<file path="src/rtl/threshold_reset_unit.sv">
// Threshold/reset stage of a spiking neuron: fires on a (optionally jittered) positive
// threshold, clamps to a floor on the negative threshold, otherwise passes the potential.
module threshold_reset_unit #(
  parameter logic [7:0] POS_THRESHOLD = 8'h80,
  parameter logic [7:0] NEG_THRESHOLD = 8'h40,
  parameter logic [7:0] LFSR_SEED     = 8'hA5
) (
  input  logic       clk,
  input  logic       rst,
  input  logic [7:0] membrane_potential,
  input  logic [1:0] pos_neg_thresholds,
  input  logic       mask,
  input  logic [7:0] v_reset,
  output logic       threshold_output,
  output logic [7:0] reset_membrane_potential
);

  logic [7:0] r_lfsr;
  logic       w_fb;
  logic       w_eta;
  logic [8:0] w_pos_sum;
  logic [7:0] w_pos_thr;
  logic       w_pos_cross;
  logic       w_neg_cross;
  logic       w_spike;
  logic [7:0] w_vm_next;

  // x^8+x^6+x^5+x^4+1: taps on bits 7,5,4,3, shifting toward the MSB
  assign w_fb = r_lfsr[7] ^ r_lfsr[5] ^ r_lfsr[4] ^ r_lfsr[3];

  always_ff @(posedge clk) begin
    if (rst) r_lfsr <= LFSR_SEED;
    else     r_lfsr <= {r_lfsr[6:0], w_fb};
  end

  assign w_eta     = r_lfsr[0] & mask;
  assign w_pos_sum = {1'b0, POS_THRESHOLD} + {8'd0, w_eta};
  // Saturate so a 8'hFF threshold plus jitter never wraps to zero
  assign w_pos_thr = w_pos_sum[8] ? 8'hFF : w_pos_sum[7:0];

  assign w_pos_cross = pos_neg_thresholds[0] && (membrane_potential >= w_pos_thr);
  assign w_neg_cross = pos_neg_thresholds[1] && (membrane_potential < NEG_THRESHOLD);

  always_comb begin
    w_spike   = 1'b0;
    w_vm_next = membrane_potential;
    if (w_pos_cross) begin
      w_spike   = 1'b1;
      w_vm_next = v_reset;
    end else if (w_neg_cross) begin
      w_vm_next = NEG_THRESHOLD;
    end
  end

  always_ff @(posedge clk) begin
    if (rst) begin
      threshold_output         <= 1'b0;
      reset_membrane_potential <= 8'h00;
    end else begin
      threshold_output         <= w_spike;
      reset_membrane_potential <= w_vm_next;
    end
  end

endmodule

</file>
<file path="config.mk">
export PLATFORM = ihp-sg13g2
export DESIGN_NAME = threshold_reset_unit
export DESIGN_NICKNAME = d
export VERILOG_FILES = /design/src/rtl/threshold_reset_unit.sv
export SDC_FILE = /design/constraint.sdc
export NUM_CORES = 1
export LEC_CHECK = 0
export BUFFER_PORTS_ARGS = -buffer_cell sg13g2_buf_4
export CAP_MARGIN = 20
export CORE_ASPECT_RATIO = 1.25
export CORE_MARGIN = 20
export CORE_UTILIZATION = 24
export CTS_CLUSTER_SIZE = 5
export DETAILED_ROUTE_END_ITERATION = 6
export GPL_TIMING_DRIVEN = 0
export SLEW_MARGIN = 0
export SYNTH_ARGS = -nofsm -noshare
export SYNTH_HDL_FRONTEND = slang
export SYNTH_SLANG_ARGS = --single-unit
</file>
<file path="constraint.sdc">
create_clock -name clk -period 1 [get_ports clk]
set_clock_uncertainty 0.1 [all_clocks]
set_input_delay 0.2 -clock clk [delete_from_list [all_inputs] [get_ports clk]]
set_output_delay 0.2 -clock clk [all_outputs]
set_load 0.01 [all_outputs]
</file>
==> impl_results.md, run 1 <==
* Run status: finished, final reports clean
* NetSw at 0.000230 W
* GRT Resource Usage Total at under 10%
* Area grow syn2layout at 47.5%
* Pleak at 216 nW
* Ratio of cells with drive above 1 in the final layout at 30.8%
* Unique masters post-synth at 21
* Tap cells at 0
* CORE AREA at 5260 um^2
* Synth top area cells: dfrbpq_1 (62%), nor2b_1 (6.1%), mux2_1 (4.1%), nand2_1 (3.8%), xor2_1 (2.2%)
* Synth Instances at 66
* RSZ-0062 raised after global routing: no
* Synth Flop Type: dfrbpq_1
* Root buf cell: buf_4
* Slowest CP cell: nand4_1
* Max-cap violations at 0
* Nets at 140
* Drt wl/cell at 22.2 um
* Leading area contributor after synthesis: dfrbpq_1
* FF+latch count, synth at 17
* DRT iter0 DRCs at 30
* Max stage delay on crit path at around 0.21 ns
* Placed insts at 112
* Comb power frac at roughly a tenth
* Slew HR at 91.6%
* Setup crit start kind: input pin
* Final worst path period need at 0.972 ns
* Total number of vias at roughly 570
* Seq/Total Area, Yosys at a little over three fifths
* Top-level I/O count at 30
* Metal3 Usage GRT at 4.53%
* Die Ht at 123 um
* Synth Warn # at 1
* Worst VDD drop at roughly 0.0061 V
* Post-DP HPWL at 2290 um
* Worst skew pair latency at 0.19 ns
* Placer Congestion at approximately 0.55
* Largest net degree at the start of global routing at 9
* Grt total ovfl at 0
* Clock net sink count at 17
* Pins over their fanout limit at 0
* Routed WL at 2660 um
* Initial antenna violation count at 0
* Post-DR vias/cell at 4.78
* Share of the synthesized area in the top cell type at 62.4%
* Worst Hold Class: in -> reg
* Switching Fraction at 15.4%
* Cell Chain, Critical Path: buf_4 -> nor4_2 -> nand4_1 -> nand2b_2 -> buf_8 -> mux2_1
* Crit path buf inv count at 2
* Remaining DRCs at 0
* Resized cells post-CTS at 0
* Crit-path max FO at 8
* Fin crit share at between 90% and 100%
* Setup TNS at 0 ns
* Die area at 13200 um^2
* First-pass GRT wire length at between 4000 and 5000 um
* Max Clk Rate at 1.03 GHz
* Layout Cells excl Fill at 120
* H-tree lvl count at 2
* # rows at 21
* Hold buffer count at cts at 0
* CTS tree: done
* Most frequent cell after synthesis: dfrbpq_1
* Metal4 Use GR at 0%
* Commonest cells post-synth: dfrbpq_1 (17), nor2b_1 (9), nand2_1 (7)
* Diodes inserted at 0
* Critical path's top delay family: simple AND/OR/NAND/NOR gates
* Clock share of power at about a quarter
* Cell Int Power at 0.00126 W
* Metal2 Usage GRT at 8.48%
* Required time of the critical path at around 0.97 ns
* Avg Inst Size Synth at 20.2 um^2
* Pwr dens at 757 nW/um^2
* Final hold vios at 0
* Mapped cell area at 1330 um^2
* Critical path data arrival time at 0.94 ns
* Final ANT Viol Nets at 0
* Type of element capturing the critical path: register
* Worst slew pin tran at around 0.21 ns
* CTS Buffer Depth at 2
* Slew Limit Fails at 0
* Top Usage Layer GRT: Metal2
* Die Span X at 107 um
* Clock slew at reported path FFs at around 0.040 ns
* Initial Utilization at 25.4%
* DRT Pass-1 Iters at 4
* Critical path class: in -> reg
* TritonCTS Buffers at 5
* Vias in the first global route at 648
* Share of power burned in registers at about two thirds
* Post-CTS Setup Bufs at 0
* IO Port Bufs at 29
* Setup violators final at 0
## placed cells by master (no fill, tap or decap), drive strengths merged
| cell type | netlist | final |
|---|---|---|
| nand4 | 2 | 2 |
| dfrbpq | 17 | 17 |
| tiehi | 1 | 17 |
| o21ai | 3 | 3 |
| xor2 | 2 | 2 |
| a221oi | 1 | 1 |
| inv | 2 | 5 |
| nor4 | 1 | 1 |
| nor2b | 9 | 9 |
| mux2 | 3 | 3 |
| and2 | 3 | 3 |
| or2 | 3 | 3 |
| nor3 | 1 | 1 |
| a21oi | 2 | 2 |
| xnor2 | 1 | 1 |
| nand3 | 2 | 2 |
| buf | 2 | 37 |
| nor2 | 3 | 3 |
| nand2 | 7 | 7 |
| nand2b | 1 | 1 |
## stage by stage
| stage | util [%] | total power [W] | hold WS (ns) | area [um^2] | setup slack [ns] |
|---|---|---|---|---|---|
| after floorplan | - | 0.00106 | 0.146 | 1450 | -0.00100 |
| after global placement | 35.6 | 0.00115 | 0.154 | 1870 | -0.170 |
| after detailed placement | 35.7 | 0.00115 | 0.157 | 1880 | -0.159 |
| after CTS | 37.4 | 0.00150 | 0.0603 | 1970 | 0.0346 |
| after global routing | 37.4 | 0.00155 | 0.0622 | 1970 | 0.00819 |
| final | 37.4 | 0.00149 | 0.0650 | 1970 | 0.0277 |
## tightest hold or removal path: stages
cell and delay (ns):
buf_4 0.06, nand2_1 0.03, a21oi_1 0.03
## sequential cells by signal (all words and copies together) (netlist names)
signal                    cells
r_lfsr                        8
threshold_output              1
reset_membrane_potential      8
## routing by layer
metal | vias to the layer above | wire length (um)
Metal1 | 322 | -
Metal2 | 250 | 1480
Metal3 | 2 | 1170
Metal4 | 0 | 2
Metal5 | - | 0
## power groups by stage
stage	Clock [W]	Sequential [W]	Combinational [W]
2_1_floorplan	0	0.000989	0.0000674
3_3_place_gp	0	0.000987	0.000159
3_5_place_dp	0	0.000988	0.000161
4_1_cts	0.000360	0.000979	0.000162
5_1_grt	0.000391	0.000980	0.000176
6_report	0.000350	0.000978	0.000160
## layout make-up
cell class | instances | area, um^2
clock inverters | 3 | 16.3
inverters | 2 | 10.9
multi-input cells | 44 | 452
flip-flops and latches | 17 | 833
tie cells | 17 | 123
repair buffers | 30 | 428
plain buffers | 2 | 30.8
fillers | 341 | 3290
clock buffers | 5 | 72.6
## final timing paths
| kind | startpoint | end | slack [ns] | cells past startpoint |
|---|---|---|---|---|
| max reg2reg | r_lfsr[0] | reset_membrane_potential[3] | 0.07 | 4 |
| min | membrane_potential[7] | reset_membrane_potential[7] | 0.07 | 3 |
| min reg2reg | r_lfsr[2] | r_lfsr[3] | 0.17 | 1 |
| max | membrane_potential[3] | reset_membrane_potential[3] | 0.03 | 6 |
## logic make-up (layout without fill, tap and decap cells)
group / count (synthesis) / in the layout / synth area share, %
buffers and inverters: 4 / 42 / 3.13
AO/OA/AOI/OAI: 6 / 6 / 4.49
XOR/XNOR: 3 / 3 / 3.27
AND/OR/NAND/NOR: 32 / 32 / 22.0
flip-flops: 17 / 17 / 62.4
multiplexers: 3 / 3 / 4.08
other: 1 / 17 / 0.544
No activity file was read; power rests on OpenSTA's default activity.
==> run 2, diff against run 1 <==
--- a/config.mk
+++ b/config.mk
@@ -7,11 +7,10 @@
 export LEC_CHECK = 0
 export BUFFER_PORTS_ARGS = -buffer_cell sg13g2_buf_4
 export CAP_MARGIN = 20
-export CORE_ASPECT_RATIO = 1.25
-export CORE_MARGIN = 20
-export CORE_UTILIZATION = 24
+export CORE_AREA = 20 20 83 86
 export CTS_CLUSTER_SIZE = 5
 export DETAILED_ROUTE_END_ITERATION = 6
+export DIE_AREA = 0 0 103 106
 export GPL_TIMING_DRIVEN = 0
 export SLEW_MARGIN = 0
 export SYNTH_ARGS = -nofsm -noshare
==> run 2 against run 1 <==
Critical endpoint is now reset_membrane_potential[5]; maximum frequency increased by 0.98%; clock power fell by 26%; utilization is 14 points higher; largest power group unchanged; sequential power shrank 0.4%; count of clock-buffer cells in the layout unchanged; non-clock buffer count up 1.
==> impl_results.md, run 2 (synthesis gave the netlist of run 1 again) <==
* Run status: finished, final reports clean
* Pins over their fanout limit at 0
* Total power at 0.00139 W
* Setup crit start kind: input pin
* Critical path destination: reset_membrane_potential[5]
* Crit-path max FO at 8
* DRT iter0 DRCs at 9
* Worst Hold Class: in -> reg
* Max stage delay on crit path at 0.21 ns
* Initial Utilization at 35.3%
* Slew HR at 92.3%
* Ratio of cells with drive above 1 in the final layout at between 30% and 40%
* Comb power frac at a little under an eighth
* RSZ-0062 raised after global routing: no
* Pre-CTS WS at -0.171 ns
* Launch point of the worst reg-to-reg path: r_lfsr[0]
* Clock slew at reported path FFs at 0.06 ns
* Top Registers: r_lfsr (8), reset_membrane_potential (8), threshold_output (1)
* IO Port Bufs at 29
* Resized cells post-CTS at 0
* Top-level I/O count at 30
* Slew Limit Fails at 0
* Setup violators final at 0
* Critical path class: in -> reg
* Die area at 10900 um^2
* Pwr dens at 715 nW/um^2
* Share of power burned in registers at 70.0%
* Finished Core Util at 51.6%
* R2R depth at 4
* Pleak at 129 nW
* TritonCTS Buffers at 5
* Clock net sink count at 17
* Drt wl/cell at 20.9 um
* Post-CTS Setup Bufs at 0
* # rows at 16
* Cell Chain, Critical Path: buf_4 -> nor4_2 -> nand4_1 -> nand2b_2 -> buf_8 -> mux2_1
* Post-DR vias/cell at 4.47
* Fin crit share at 96.3%
* Max Clk Rate at 1.04 GHz
* Routed WL at 2520 um
* Area grow syn2layout at 46.0%
* GRT Resource Usage Total at 3.61%
* Root buf cell: buf_2
* Worst setup margin at 0.0371 ns
* Die Span X at 103 um
* Nets at 141
* Placer Congestion at about 0.53
* Remaining DRCs at 0
* Critical path data arrival time at 0.93 ns
* Worst skew pair latency at between 0.15 and 0.2 ns
* Post-DP HPWL at 2100 um
* Reg-to-Reg End: reset_membrane_potential[5]
* Critical Path Start: membrane_potential[3]
* Switching Fraction at approximately 16%
* Type of element capturing the critical path: register
* NetSw at 0.000221 W
* CORE AREA at between 3000 and 4000 um^2
* Required time of the critical path at about 0.97 ns
* Slowest CP cell: nand4_1
* Max-cap violations at 0
* Hold slack at 0.0586 ns
* Clock share of power at about a fifth
* Diodes inserted at 0
* Setup TNS at 0 ns
* Final worst path period need at ~0.96 ns
* H-tree lvl count at 2
* First-pass GRT wire length at 4020 um
* CTS tree: done
* Hold buffer count at cts at 0
* Worst slew pin tran at 0.192 ns
* Vias in the first global route at roughly 620
* Total number of vias at between 500 and 600
* Die Ht at 106 um
* CTS Buffer Depth at 2
* Commonest non-fill, non-tap cell in the layout: buf_4
* Worst VDD drop at slightly above 0.003 V
* Tap cells at 0
* Grt total ovfl at 0
* Reg-to-reg slack, setup at 0.08 ns
* Commonest cells after routing, fill and taps aside: buf_4 (29), dfrbpq_1 (17), tiehi (17)
* Final hold vios at 0
* Initial antenna violation count at 0
* Cell Int Power at 0.00117 W
* Largest net degree at the start of global routing at 9
* DRT Pass-1 Iters at 3
* Final ANT Viol Nets at 0
run 2: layout make-up:
type / instances / area, um^2
flip-flops and latches: 17 / 833
tie cells: 17 / 123
plain buffers: 2 / 30.8
fillers: 214 / 1830
repair buffers: 31 / 435
clock buffers: 5 / 45.4
multi-input cells: 44 / 452
inverters: 2 / 10.9
clock inverters: 3 / 16.3
run 2: power by group through the flow:
stage                     registers, W  logic [W]  clock network, W
after global routing          0.000974   0.000175          0.000303
after global placement        0.000986   0.000158                 0
after floorplan               0.000989  0.0000674                 0
final                         0.000974   0.000158          0.000260
after CTS                     0.000974   0.000160          0.000268
after detailed placement      0.000987   0.000159                 0
run 2: through the flow:
step                instance area, um^2  instances
floorplan                          1450         82
global placement                   1870        111
detailed placement                 1880        112
CTS                                1940        120
global route                       1950        121
finish                             1950        121
run 2: worst min path at each step:
stage                     slack (ns)             startpoint                           to  depth (start not counted)
after floorplan                 0.15              r_lfsr[2]                    r_lfsr[3]                          1
after global placement          0.15              r_lfsr[2]                    r_lfsr[3]                          1
after detailed placement        0.15              r_lfsr[2]                    r_lfsr[3]                          1
after CTS                       0.05  membrane_potential[7]  reset_membrane_potential[7]                          3
after global routing            0.04  membrane_potential[7]  reset_membrane_potential[7]                          3
final                           0.06  membrane_potential[7]  reset_membrane_potential[7]                          3
run 2: metal layers:
metal | vias up | global-route usage (%) | routed length [um]
Metal3 | 0 | 5.83 | 1140
Metal1 | 320 | - | -
Metal2 | 221 | 9.10 | 1380
Metal5 | - | 0 | 0
Metal4 | 0 | 0 | 0
run 2: critical path, delay by kind of cell:
family,cells,cell delay (ns)
buffers and inverters,2,0.15
AND/OR/NAND/NOR,3,0.42
multiplexers,1,0.15
